## src/rtl/pipe_control_unit.sv

```systemverilog
// rtl/pipe_control_unit.sv - decode-to-EX pipeline control: opcode decode, EX register,
// memory-wait/timeout, branch flush, load-use interlock and stall counting.
module pipe_control_unit #(
  parameter int ALUOP_W = 3,
  parameter int REG_AW  = 5,
  parameter int TIMEOUT = 16,
  parameter int CNT_W   = 8
) (
  input  logic                   clk,
  input  logic                   rst,
  input  logic                   id_valid,
  input  logic [5:0]             opcode,
  input  logic [5:0]             func,
  input  logic [REG_AW-1:0]      rs,
  input  logic [REG_AW-1:0]      rt,
  input  logic [REG_AW-1:0]      rd,
  input  logic                   branch_taken,
  input  logic                   mem_ready,
  output logic                   id_ready,
  output logic                   ex_valid,
  output logic [16+ALUOP_W-1:0]  ex_ctrl,
  output logic [REG_AW-1:0]      ex_wreg,
  output logic                   illegal,
  output logic                   mem_timeout,
  output logic [CNT_W-1:0]       stall_cnt
);

  localparam int CTRL_W = 16 + ALUOP_W;
  localparam int WC_W   = $clog2(TIMEOUT + 1);

  typedef enum logic [1:0] {RUN, MEM_WAIT, FLUSH} state_t;

  state_t state, state_n;
  logic [WC_W-1:0] wait_cnt, wait_n;

  logic [ALUOP_W-1:0] d_aluop;
  logic       d_regwrite, d_alusrc1, d_mem_wr, d_mem_rd, d_word_byte, d_zero_ext, d_illegal;
  logic [1:0] d_regdest, d_alusrc2, d_jump, d_branch, d_regsrc;
  logic [CTRL_W-1:0] dec_ctrl;
  logic [REG_AW-1:0] dec_wreg;

  always_comb begin
    d_aluop     = '0;
    d_regwrite  = 1'b0;
    d_regdest   = 2'b00;
    d_alusrc1   = 1'b1;
    d_alusrc2   = 2'b00;
    d_jump      = 2'b00;
    d_branch    = 2'b00;
    d_regsrc    = 2'b00;
    d_mem_wr    = 1'b0;
    d_mem_rd    = 1'b0;
    d_word_byte = 1'b0;
    d_zero_ext  = 1'b0;
    d_illegal   = 1'b0;
    case (opcode)
      6'h03: begin
        case (func)
          6'h08: d_jump = 2'b10;
          6'h21: begin
            d_regwrite = 1'b1;
            d_mem_rd   = 1'b1;
            d_regsrc   = 2'b01;
          end
          6'h13: d_mem_wr = 1'b1;
          default: begin
            d_regwrite = 1'b1;
            d_regdest  = 2'b01;
          end
        endcase
      end
      6'h02: d_jump = 2'b01;
      6'h07: begin
        d_regwrite = 1'b1;
        d_jump     = 2'b01;
        d_regdest  = 2'b10;
        d_alusrc1  = 1'b0;
        d_alusrc2  = 2'b10;
        d_aluop    = ALUOP_W'(1);
      end
      6'h09, 6'h0c, 6'h0e: begin
        d_regwrite = 1'b1;
        d_alusrc2  = 2'b01;
        d_zero_ext = (opcode != 6'h09);
        d_aluop    = (opcode == 6'h09) ? ALUOP_W'(1) :
                     (opcode == 6'h0c) ? ALUOP_W'(3) : ALUOP_W'(4);
      end
      6'h05, 6'h04: begin
        d_aluop  = ALUOP_W'(2);
        d_branch = (opcode == 6'h05) ? 2'b01 : 2'b10;
      end
      6'h12, 6'h22: begin
        d_aluop     = ALUOP_W'(1);
        d_alusrc2   = 2'b01;
        d_regwrite  = 1'b1;
        d_mem_rd    = 1'b1;
        d_regsrc    = 2'b01;
        d_word_byte = (opcode == 6'h22);
      end
      6'h2b, 6'h28: begin
        d_aluop     = ALUOP_W'(1);
        d_alusrc2   = 2'b01;
        d_mem_wr    = 1'b1;
        d_word_byte = (opcode == 6'h28);
      end
      6'h0f: begin
        d_regwrite = 1'b1;
        d_regsrc   = 2'b10;
      end
      default: d_illegal = 1'b1;
    endcase
  end

  assign dec_ctrl = {d_aluop, d_regwrite, d_regdest, d_alusrc1, d_alusrc2, d_jump,
                     d_branch, d_regsrc, d_mem_wr, d_mem_rd, d_word_byte, d_zero_ext};

  always_comb begin
    case (d_regdest)
      2'b00:   dec_wreg = rt;
      2'b01:   dec_wreg = rd;
      default: dec_wreg = '1;
    endcase
  end

  // Fields of the instruction currently held in EX
  logic       ex_mem_rd, ex_mem_wr;
  logic [1:0] ex_jump, ex_branch;
  logic       mem_hold, br_flush, load_use;

  assign ex_mem_rd = ex_ctrl[2];
  assign ex_mem_wr = ex_ctrl[3];
  assign ex_branch = ex_ctrl[7:6];
  assign ex_jump   = ex_ctrl[9:8];

  assign mem_hold = ex_valid & (ex_mem_rd | ex_mem_wr) & ~mem_ready;
  assign br_flush = ex_valid & branch_taken & ((ex_jump != 2'b00) | (ex_branch != 2'b00));
  assign load_use = ex_valid & ex_mem_rd & (ex_wreg != '0) & ((ex_wreg == rs) | (ex_wreg == rt));

  logic id_ready_c, issue, keep, timeout_hit;

  always_comb begin
    state_n     = state;
    wait_n      = '0;
    id_ready_c  = 1'b0;
    issue       = 1'b0;
    keep        = 1'b0;
    timeout_hit = 1'b0;
    if (mem_hold) begin
      keep = 1'b1;
      if (state == MEM_WAIT) begin
        if (wait_cnt == WC_W'(TIMEOUT - 1)) begin
          timeout_hit = 1'b1;
          keep        = 1'b0;
          state_n     = RUN;
        end else begin
          wait_n = wait_cnt + 1'b1;
        end
      end else begin
        state_n = MEM_WAIT;
      end
    end else if (state == FLUSH) begin
      id_ready_c = 1'b1;
      state_n    = RUN;
    end else if (br_flush) begin
      id_ready_c = 1'b1;
      state_n    = FLUSH;
    end else if (load_use) begin
      state_n = RUN;
    end else begin
      state_n    = RUN;
      id_ready_c = id_valid;
      issue      = id_valid;
    end
  end

  assign id_ready = id_ready_c & ~rst;

  always_ff @(posedge clk or posedge rst) begin
    if (rst) begin
      state       <= RUN;
      wait_cnt    <= '0;
      ex_valid    <= 1'b0;
      ex_ctrl     <= '0;
      ex_wreg     <= '0;
      illegal     <= 1'b0;
      mem_timeout <= 1'b0;
      stall_cnt   <= '0;
    end else begin
      state    <= state_n;
      wait_cnt <= wait_n;
      illegal  <= issue & d_illegal;
      if (timeout_hit)
        mem_timeout <= 1'b1;
      // Anything not held or legally issued becomes a bubble
      if (!keep) begin
        if (issue && !d_illegal) begin
          ex_valid <= 1'b1;
          ex_ctrl  <= dec_ctrl;
          ex_wreg  <= dec_wreg;
        end else begin
          ex_valid <= 1'b0;
          ex_ctrl  <= '0;
          ex_wreg  <= '0;
        end
      end
      if (id_valid && !id_ready_c && (stall_cnt != {CNT_W{1'b1}}))
        stall_cnt <= stall_cnt + 1'b1;
    end
  end

endmodule

```

## config.mk

```make
export PLATFORM = asap7
export DESIGN_NAME = pipe_control_unit
export DESIGN_NICKNAME = d
export VERILOG_FILES = /design/src/rtl/pipe_control_unit.sv
export SDC_FILE = /design/constraint.sdc
export NUM_CORES = 1
export LEC_CHECK = 0
export BUFFER_PORTS_ARGS = -buffer_cell BUFx2_ASAP7_75t_R
export CAP_MARGIN = 0
export CORE_MARGIN = 0.75
export CORE_UTILIZATION = 40
export CORNER = WC
export CTS_BUF_LIST = BUFx2_ASAP7_75t_R
export DETAILED_ROUTE_END_ITERATION = 8
export PLACE_DENSITY_LB_ADDON = 0.08
export SYNTH_ARGS = -nofsm -noshare
export SYNTH_HDL_FRONTEND = slang
export SYNTH_SLANG_ARGS = --single-unit
```

## constraint.sdc

```tcl
# times in ps, capacitances in fF
create_clock -name clk -period 553 [get_ports clk]
set_clock_uncertainty 15 [all_clocks]
set_input_delay 110.6 -clock clk [delete_from_list [all_inputs] [get_ports clk]]
set_output_delay 110.6 -clock clk [all_outputs]
set_load 0.5 [all_outputs]
```

==> results of run 1 <==
[per-layer routing]
metal	track usage	up-vias	routed length (µm)
M1	-	1087	-
M2	0.1710	1558	295
M3	0.1571	158	384
M4	0.01842	49	46
M5	0.02919	0	41
M6	0	0	0
M7	0	-	0
[power by group through the flow]
stage	Clock, mW	Combinational, mW	Sequential (mW)
after global placement	0	0.0236	0.0439
after detailed placement	0	0.0237	0.0439
after CTS	0.0307	0.0239	0.0425
final	0.0297	0.0240	0.0425
after global routing	0.0323	0.0255	0.0426
after floorplan	0	0.0174	0.0438
[area by class of cell]
type | count | area (µm²) | area share
clock buffers | 6 | 0.4374 | 0.009706
clock inverters | 1 | 0.05832 | 0.001294
inverters | 56 | 2.537 | 0.05629
multi-input cells | 158 | 17.50 | 0.3882
flip-flops and latches | 40 | 15.16 | 0.3365
well taps | 70 | 2.041 | 0.04529
tie cells | 40 | 1.750 | 0.03882
repair buffers | 76 | 5.584 | 0.1239
[worst reg2reg max path, stage by stage, from the launching register on]
cell and delay, ps:
DFFASRHQNx1 118, XNOR2x2 64, OR5x1 75, AO21x1 40
BUFx2 34, OAI21x1 52, AND3x1 67, XNOR2x1 37
[kinds of logic after synthesis]
group,synth area share
buffers and inverters,0.1360
other,0.001156
AND/OR/NAND/NOR,0.2211
AO/OA/AOI/OAI,0.1599
flip-flops,0.4006
XOR/XNOR,0.08128
[flip-flops by register name, summed over array words and instances, names as in the netlist]
register	cells
ex_ctrl	17
stall_cnt	8
ex_wreg	5
wait_cnt	5
state	2
ex_valid	1
illegal	1
mem_timeout	1
[cells in the mapped netlist]
cell	count	share of area
AND3x1	14	0.032
OAI21x1	3	0.0092
AO22x1	1	0.0035
AND2x2	4	0.0092
NAND2x1	12	0.028
OA33x2	1	0.0039
BUFx6f	1	0.0039
OR5x1	4	0.012
OR2x2	11	0.025
OA211x2	3	0.0092
OR3x1	15	0.035
OR4x1	6	0.016
INVx1	55	0.064
NOR3x1	1	0.0042
NAND2x2	1	0.0039
OAI22x1	7	0.027
OA31x2	1	0.0058
TIEHIx1	1	0.0012
OA21x2	3	0.0081
XNOR2x2	15	0.064
BUFx2	10	0.019
AO221x1	1	0.0039
NOR2x1	8	0.018
AO21x1	10	0.023
AOI21x1	4	0.012
AO32x1	16	0.049
BUFx12f	2	0.014
INVx6	1	0.0031
AND4x1	5	0.013
AND2x4	2	0.0077
AND5x1	5	0.015
BUFx3	14	0.032
AOI211x1	1	0.0046
XNOR2x1	2	0.0092
XOR2x2	2	0.0085
DFFASRHQNx1	40	0.40
[through the flow]
stage | instance area [µm²] | std cells | setup TNS, ps | total power, mW
after global placement | 44.32 | 437 | 0 | 0.06753
after global routing | 45.07 | 447 | -50.79 | 0.1003
final | 45.07 | 447 | -35.75 | 0.09620
after CTS | 44.98 | 446 | -39.03 | 0.09699
after floorplan | 39.56 | 321 | 0 | 0.06121
after detailed placement | 44.32 | 437 | 0 | 0.06759
[worst paths after layout]
check                                             from                       end  slack (ps)  depth (start not counted)
worst max register to register  ex_wreg[4]$_DFFE_PP0N_  stall_cnt[4]$_DFFE_PP0P_          20                          7
max in group asynchronous                          rst   ex_ctrl[18]$_DFFE_PP0N_         335                          3
worst min-delay path                               rst  stall_cnt[6]$_DFFE_PP0P_          18                          2
worst max-delay path            ex_wreg[4]$_DFFE_PP0N_                  id_ready         -36                          6
worst min register to register  ex_ctrl[1]$_DFFE_PP0N_    ex_ctrl[1]$_DFFE_PP0N_          69                          1
min in group clk                              id_valid  stall_cnt[0]$_DFFE_PP0P_          46                          3
[what timing repair did]
item / 4_1_cts / 5_1_grt
setup buffers: 2 / 1
endpoints found under the setup margin: 1 / 7
hold buffers: 0 / 0
endpoints found under the hold margin: 0 / 0
pin swaps: 7 / 3
resized for setup: 1 / 1
==> metrics.md, run 1 <==
| Metric | Value |
|---|---|
| Status | `complete, but fails checks` |
| Failing checks | `negative setup slack` |
| Crit-path cells | `XNOR2x2, OR5x1, AO21x1, AO21x1, AND3x1, BUFx3` |
| Mean post-synth cell area | `0.1342 µm²` |
| Crit path max fanout | `4` |
| Peak VDD IR | `0.8491 mV` |
| Tmin final | `588.8 ps` |
| P_leak | `459.1 nW` |
| Sw frac | `0.3574` |
| Final setup vio count | `1` |
| Slowest CP cell | `DFFASRHQNx1` |
| DR vias | `2852` |
| WS Path Type | `register to output pin` |
| Global-route wire length before repair | `1248 µm` |
| Hold Slack | `17.93 ps` |
| Most common cell after layout, fill and taps aside | `BUFx2` |
| Clk pwr share | `0.309` |
| Ant. Diodes | `0` |
| # IOs | `68` |
| Crit. End Element | `output pin` |
| Initial drt markers | `52` |
| Share of layout cells above drive strength 1 | `0.3395` |
| Slew Limit Fails | `0` |
| Fillcell total | `543` |
| Cells after Synth | `282` |
| Final Wtd Congestion | `0.5162` |
| Clock latency on the worst-skew pair | `79 ps` |
| Unique masters post-synth | `36` |
| Slew HR | `0.2985` |
| Core Area | `91.85 µm²` |
| Maxcap violations | `0` |
| Fmax | `1.699 GHz` |
| Die ar. | `126.0 µm²` |
| Crit path max-delay family | `flip-flops` |
| Vias/cell | `6.380` |
| # DRC | `0` |
| CTS sink cnt | `40` |
| Root Driver | `BUFx2` |
| Detail Placement HPWL | `594.4 µm` |
| Global-route usage over all layers | `0.07703` |
| Largest net degree at the start of global routing | `33` |
| Worst Setup Slack post-DPL | `28.67 ps` |
| Drt total wl | `767 µm` |
| Int Power | `0.06136 mW` |
| Sw power | `0.03438 mW` |
| Chip Width | `11.23 µm` |
| Critical Path AT | `463 ps` |
| Comb pwr share | `0.250` |
| Wire per inst | `1.716 µm` |
| Antenna Nets Post-Route | `0` |
| Most frequent cells in the layout | `79 x BUFx2, 54 x INVx1, 40 x DFFASRHQNx1, 40 x TIEHIx1, 16 x AO32x1` |
| CTS buffer count | `5` |
| PnR worst setup slack | `-35.75 ps` |
| Synth Register Bits | `40` |
| Tcrit/Tclk final | `1.065` |
| Nets | `409` |
| Final core utilization | `0.4906` |
| Crit path launch type | `register` |
| Tightest Hold Check Type | `input port to async pin` |
| Synth warnings | `1` |
| Initial Util | `0.4121` |
| Vias in the first global route | `2763` |
| Worst path buffer plus inverter count | `1` |
| Post-synthesis sequential area ratio | `0.4006` |
| Reg power frac | `0.441` |
| H-tree lvl count | `2` |
| Cell mode on critical path | `AO21x1` |
| CTS max path bufs | `2` |
| Clk slew on worst S/H paths | `55 ps` |
| Slew of the pin with the lowest slew margin | `224.5 ps` |
| FP Rows | `35` |
| Grt ovf | `0` |
| # port buffers | `67` |
| Slowest stage delay, CP | `118 ps` |
| Power density cells | `2135 nW/µm²` |
| RSZ-0062 raised after global routing | `true` |
| CTS tree | `built` |
| Height of the chip | `11.23 µm` |
| TritonRoute pass-1 iters | `2` |
| Area growth, synth to finish | `19.07%` |
| Critical path required time | `427 ps` |
| Cell area after synthesis | `37.85 µm²` |
| Final Hold Fails | `0` |
Note: power is estimated with default switching activity, not from simulation.
==> run 2, diff against run 1 <==
==> constraint.sdc (replaced) <==
# times in ps, capacitances in fF
create_clock -name clk -period 754 [get_ports clk]
set_clock_uncertainty 15 [all_clocks]
set_input_delay 150.8 -clock clk [delete_from_list [all_inputs] [get_ports clk]]
set_output_delay 150.8 -clock clk [all_outputs]
set_load 0.5 [all_outputs]
==> metrics.md, run 2 (same netlist as run 1, synthesis figures left out) <==
| Metric | Value |
|---|---|
| Hold_buf cts | `0` |
| Grt ovf | `0` |
| Peak VDD IR | `0.5437 mV` |
| FP Rows | `35` |
| CTS max path bufs | `2` |
| Dpl cells | `432` |
| Slowest stage delay, CP | `120 ps` |
| Crit. End Element | `output pin` |
| Comb pwr share | `0.244` |
| Nets | `401` |
| Largest net degree at the start of global routing | `33` |
| Critical path required time | `588 ps` |
| Crit path launch type | `register` |
| Root Driver | `BUFx2` |
| Most flop-heavy register | `ex_ctrl` |
| Reg power frac | `0.442` |
| Global-route usage over all layers | `0.07470` |
| Sw frac | `0.3669` |
| TritonRoute pass-1 iters | `2` |
| Most frequent cells in the layout | `73 x BUFx2, 54 x INVx1, 40 x DFFASRHQNx1, 40 x TIEHIx1, 16 x AO32x1` |
| Max FFs per register | `17` |
| H-tree lvl count | `2` |
| Clock latency on the worst-skew pair | `80 ps` |
| Final Wtd Congestion | `0.5179` |
| Antenna Nets Post-Route | `0` |
| Fin cells | `439` |
| Share of layout cells above drive strength 1 | `0.3252` |
| CTS buffer count | `5` |
| Detail Placement HPWL | `585.4 µm` |
| # port buffers | `67` |
| Die ar. | `126.0 µm²` |
| Initial drt markers | `56` |
| Status | `completed` |
| Power density cells | `1586 nW/µm²` |
| Area growth, synth to finish | `17.45%` |
| Crit path max-delay family | `flip-flops` |
| Crit-path cells | `XNOR2x2, OR5x1, AO21x1, AO21x1, AND3x1, BUFx2` |
| Setup TNS | `0 ps` |
| Cell mode on critical path | `AO21x1` |
| # DRC | `0` |
| WS Path Type | `register to output pin` |
| Crit path max fanout | `4` |
| Area of the multi-input gates | `17.50 µm²` |
| Chip Width | `11.23 µm` |
| Tmin final | `643.0 ps` |
| Post-CTS resize count | `0` |
| Vias in the first global route | `2750` |
| Final setup vio count | `0` |
| Vias/cell | `6.326` |
| Tightest Hold Check Type | `input port to async pin` |
| Slew Limit Fails | `0` |
| Fillcell total | `542` |
| Ant. Diodes | `0` |
| Global-route wire length before repair | `1219 µm` |
| Slew HR | `0.2908` |
| Int Power | `0.04418 mW` |
| Final Hold Fails | `0` |
| Top flop regs | `ex_ctrl (17), stall_cnt (8)` |
| DR vias | `2777` |
| Slowest CP cell | `DFFASRHQNx1` |
| Postcts setup bufs | `0` |
| Wire per inst | `1.724 µm` |
| Maxcap violations | `0` |
| Clk slew on worst S/H paths | `59 ps` |
| Critical Path AT | `477 ps` |
| Drt total wl | `757 µm` |
| Clk pwr share | `0.314` |
| Height of the chip | `11.23 µm` |
| Initial Util | `0.4121` |
| RSZ-0062 raised after global routing | `false` |
| Worst path buffer plus inverter count | `1` |
| Sw power | `0.02587 mW` |
| # IOs | `68` |
| Fmax | `1.555 GHz` |
| Register area | `15.16 µm²` |
| P_leak | `448.9 nW` |
| CTS tree | `built` |
| Core Area | `91.85 µm²` |
| Slew of the pin with the lowest slew margin | `226.9 ps` |
| CTS sink cnt | `40` |
| Most common cell after layout, fill and taps aside | `BUFx2` |
| Tcrit/Tclk final | `0.8528` |
-- run 2: cell types whose count changed in the layout (fill, tap and decap cells not counted), sizes merged --
cell / previous run / this run
BUF: 82 / 73
INV: 57 / 58
-- run 2: layout make-up --
type / instances / share of cell area
Clock buffer: 5 / 0.008199
Clock inverter: 2 / 0.003280
Inverter: 56 / 0.05707
Multi-Input combinational cell: 158 / 0.3936
Sequential cell: 40 / 0.3411
Tap cell: 70 / 0.04592
Tie cell: 40 / 0.03936
Timing Repair Buffer: 68 / 0.1115
-- run 2: path summary, 6_finish.rpt --
check | end | cells after the start | slack [ps] | startpoint
worst min register to register | ex_ctrl[1]$_DFFE_PP0N_ | 1 | 68 | ex_ctrl[1]$_DFFE_PP0N_
min in group clk | ex_ctrl[1]$_DFFE_PP0N_ | 1 | 68 | ex_ctrl[1]$_DFFE_PP0N_
worst max-delay path | id_ready | 6 | 111 | ex_wreg[4]$_DFFE_PP0N_
max in group asynchronous | ex_ctrl[12]$_DFFE_PP0N_ | 3 | 499 | rst
worst min-delay path | stall_cnt[5]$_DFFE_PP0P_ | 2 | 54 | rst
worst max register to register | ex_wreg[0]$_DFFE_PP0N_ | 6 | 234 | ex_wreg[4]$_DFFE_PP0N_
-- run 2: power groups by stage --
| stage | registers (mW) | logic [mW] | clock network [mW] |
|---|---|---|---|
| finish | 0.0312 | 0.0172 | 0.0222 |
| global route | 0.0312 | 0.0182 | 0.0244 |
| detailed placement | 0.0322 | 0.0171 | 0 |
| global placement | 0.0322 | 0.0171 | 0 |
| CTS | 0.0312 | 0.0171 | 0.0228 |
| floorplan | 0.0321 | 0.0129 | 0 |
-- run 2: through the flow --
stage	worst slack [ps]	utilization	cell area, µm²	power [mW]	hold slack [ps]
2_1_floorplan	158.7	-	39.56	0.04500	64.34
3_3_place_gp	151.6	0.4784	43.94	0.04928	67.87
3_5_place_dp	150.8	0.4784	43.94	0.04933	67.55
4_1_cts	109.1	0.4840	44.45	0.07114	52.80
5_1_grt	86.68	0.4840	44.45	0.07377	48.41
6_report	111.0	0.4840	44.45	0.07050	53.70
-- run 2: per-layer routing --
metal	GRT usage	routed length (µm)	part of all wire	vias to the layer above
M2	0.1628	284	0.38	1498
M4	0.02069	54	0.071	55
M5	0.02785	38	0.050	0
M1	-	-	-	1071
M3	0.1531	379	0.50	153
M7	0	0	0	-
M6	0	0	0	0
==> run 3, diff against run 2 <==
==> constraint.sdc (replaced) <==
# times in ps, capacitances in fF
create_clock -name clk -period 797 [get_ports clk]
set_clock_uncertainty 15 [all_clocks]
set_input_delay 159.4 -clock clk [delete_from_list [all_inputs] [get_ports clk]]
set_output_delay 159.4 -clock clk [all_outputs]
set_load 0.5 [all_outputs]
==> metrics.md, run 3 (same netlist as run 1, synthesis figures left out) <==
| Metric | Value |
|---|---|
| Height of the chip | `11.23 µm` |
| WS Path Type | `register to output pin` |
| CTS buffer count | `5` |
| Top flop regs | `ex_ctrl (17), stall_cnt (8)` |
| Core Area | `91.85 µm²` |
| Chip Width | `11.23 µm` |
| Max FFs per register | `17` |
| M4 GRT Util | `0.01745` |
| Most flop-heavy register | `ex_ctrl` |
| # IOs | `68` |
| Initial drt markers | `85` |
| FP Rows | `35` |
| Ant. Diodes | `0` |
| Setup TNS | `0 ps` |
| Postcts setup bufs | `0` |
| Vias in the first global route | `2695` |
| RSZ-0062 raised after global routing | `false` |
| Crit path max-delay family | `flip-flops` |
| Worst path buffer plus inverter count | `1` |
| Detail Placement HPWL | `585.7 µm` |
| CTS tree | `built` |
| Clock latency on the worst-skew pair | `78 ps` |
| Wire per inst | `1.718 µm` |
| Post-CTS resize count | `0` |
| Global-route usage over all layers | `0.07500` |
| Most common cell after layout, fill and taps aside | `BUFx2` |
| TritonRoute pass-1 iters | `3` |
| Tightest Hold Check Type | `input port to async pin` |
| # DRC | `0` |
| DR vias | `2804` |
| Slowest stage delay, CP | `121 ps` |
| R2R depth | `6` |
| Peak VDD IR | `0.5512 mV` |
| Crit-path cells | `XNOR2x2, OR5x1, AO21x1, AO21x1, AND3x1, BUFx2` |
| Critical R2R Launch | `ex_wreg[4]$_DFFE_PP0N_` |
| Clk slew on worst S/H paths | `54 ps` |
| Initial Util | `0.4121` |
| Crit path launch type | `register` |
| Cell mode on critical path | `AO21x1` |
| Area growth, synth to finish | `17.41%` |
| Final setup vio count | `0` |
| Vias/cell | `6.387` |
| M2 global-route usage | `0.1704` |
| Maxcap violations | `0` |
| Power density cells | `1485 nW/µm²` |
| Crit. End Element | `output pin` |
| H-tree lvl count | `2` |
| Crit path max fanout | `4` |
| Most frequent cells in the layout | `74 x BUFx2, 54 x INVx1, 40 x DFFASRHQNx1, 40 x TIEHIx1, 16 x AO32x1` |
| Drt total wl | `754 µm` |
| Hold_buf cts | `0` |
| M3 usage | `0.1531` |
| Reg2reg end | `ex_wreg[0]$_DFFE_PP0N_` |
| Worst R2R Setup Slack | `274 ps` |
| GRT Max-Usage Layer | `M2` |
| Slew Limit Fails | `0` |
| Slowest CP cell | `DFFASRHQNx1` |
| Final Hold Fails | `0` |
| Antenna Nets Post-Route | `0` |
| Largest net degree at the start of global routing | `33` |
| P_leak | `448.4 nW` |
| Fmax | `1.545 GHz` |
| Slew HR | `0.3279` |
| Global-route wire length before repair | `1215 µm` |
| Nets | `401` |
| Root Driver | `BUFx2` |
| Critical Path AT | `473 ps` |
| Share of layout cells above drive strength 1 | `0.3252` |
| Final Wtd Congestion | `0.5202` |
| Status | `completed` |
| Grt ovf | `0` |
| Tcrit/Tclk final | `0.8121` |
| Tmin final | `647.2 ps` |
| CTS sink cnt | `40` |
| Slew of the pin with the lowest slew margin | `215.1 ps` |
| Critical path required time | `623 ps` |
| # port buffers | `67` |
| Die ar. | `126.0 µm²` |
| Hold Slack | `68.15 ps` |
| CTS max path bufs | `2` |
==> run 3: layout make-up <==
class / instances / area, µm²
tie: 40 / 1.750
multi-input combinational: 158 / 17.50
sequential: 40 / 15.16
inverter: 56 / 2.537
clock inverter: 1 / 0.05832
clock buffer: 6 / 0.4374
tap: 70 / 2.041
timing repair buffer: 68 / 4.957
fill: 521 / 47.41
==> run 3: where the power goes <==
group          switching (mW)  internal (mW)
Clock                  0.0140        0.00625
Combinational         0.00871        0.00718
Sequential           0.000663         0.0288
Total                  0.0233         0.0422
==> run 3: stage by stage <==
stage                     area, µm²  utilization  std cells  worst slack [ps]  power [mW]
after floorplan               39.56            -        321             184.5     0.04260
after global placement        43.94       0.4784        432             177.0     0.04667
after detailed placement      43.94       0.4784        432             176.0     0.04673
after CTS                     44.44       0.4838        439             146.1     0.06665
after global routing          44.44       0.4838        439             128.3     0.06870
final                         44.44       0.4838        439             149.8     0.06600
==> run 3: per-layer routing <==
metal	vias to the layer above	routed length, µm
M2	1539	299
M1	1070	-
M6	0	0
M4	51	45
M3	144	374
M5	0	34
M7	-	0
==> run 3: how the worst max path moves through the flow <==
stage	from	to	slack (ps)	cells past startpoint
6_report	ex_wreg[1]$_DFFE_PP0N_	id_ready	150	6
3_5_place_dp	rt[4]	id_ready	176	7
2_1_floorplan	rst	id_ready	185	2
3_3_place_gp	rt[4]	id_ready	177	7
5_1_grt	ex_wreg[4]$_DFFE_PP0N_	id_ready	128	6
4_1_cts	ex_wreg[4]$_DFFE_PP0N_	id_ready	146	6
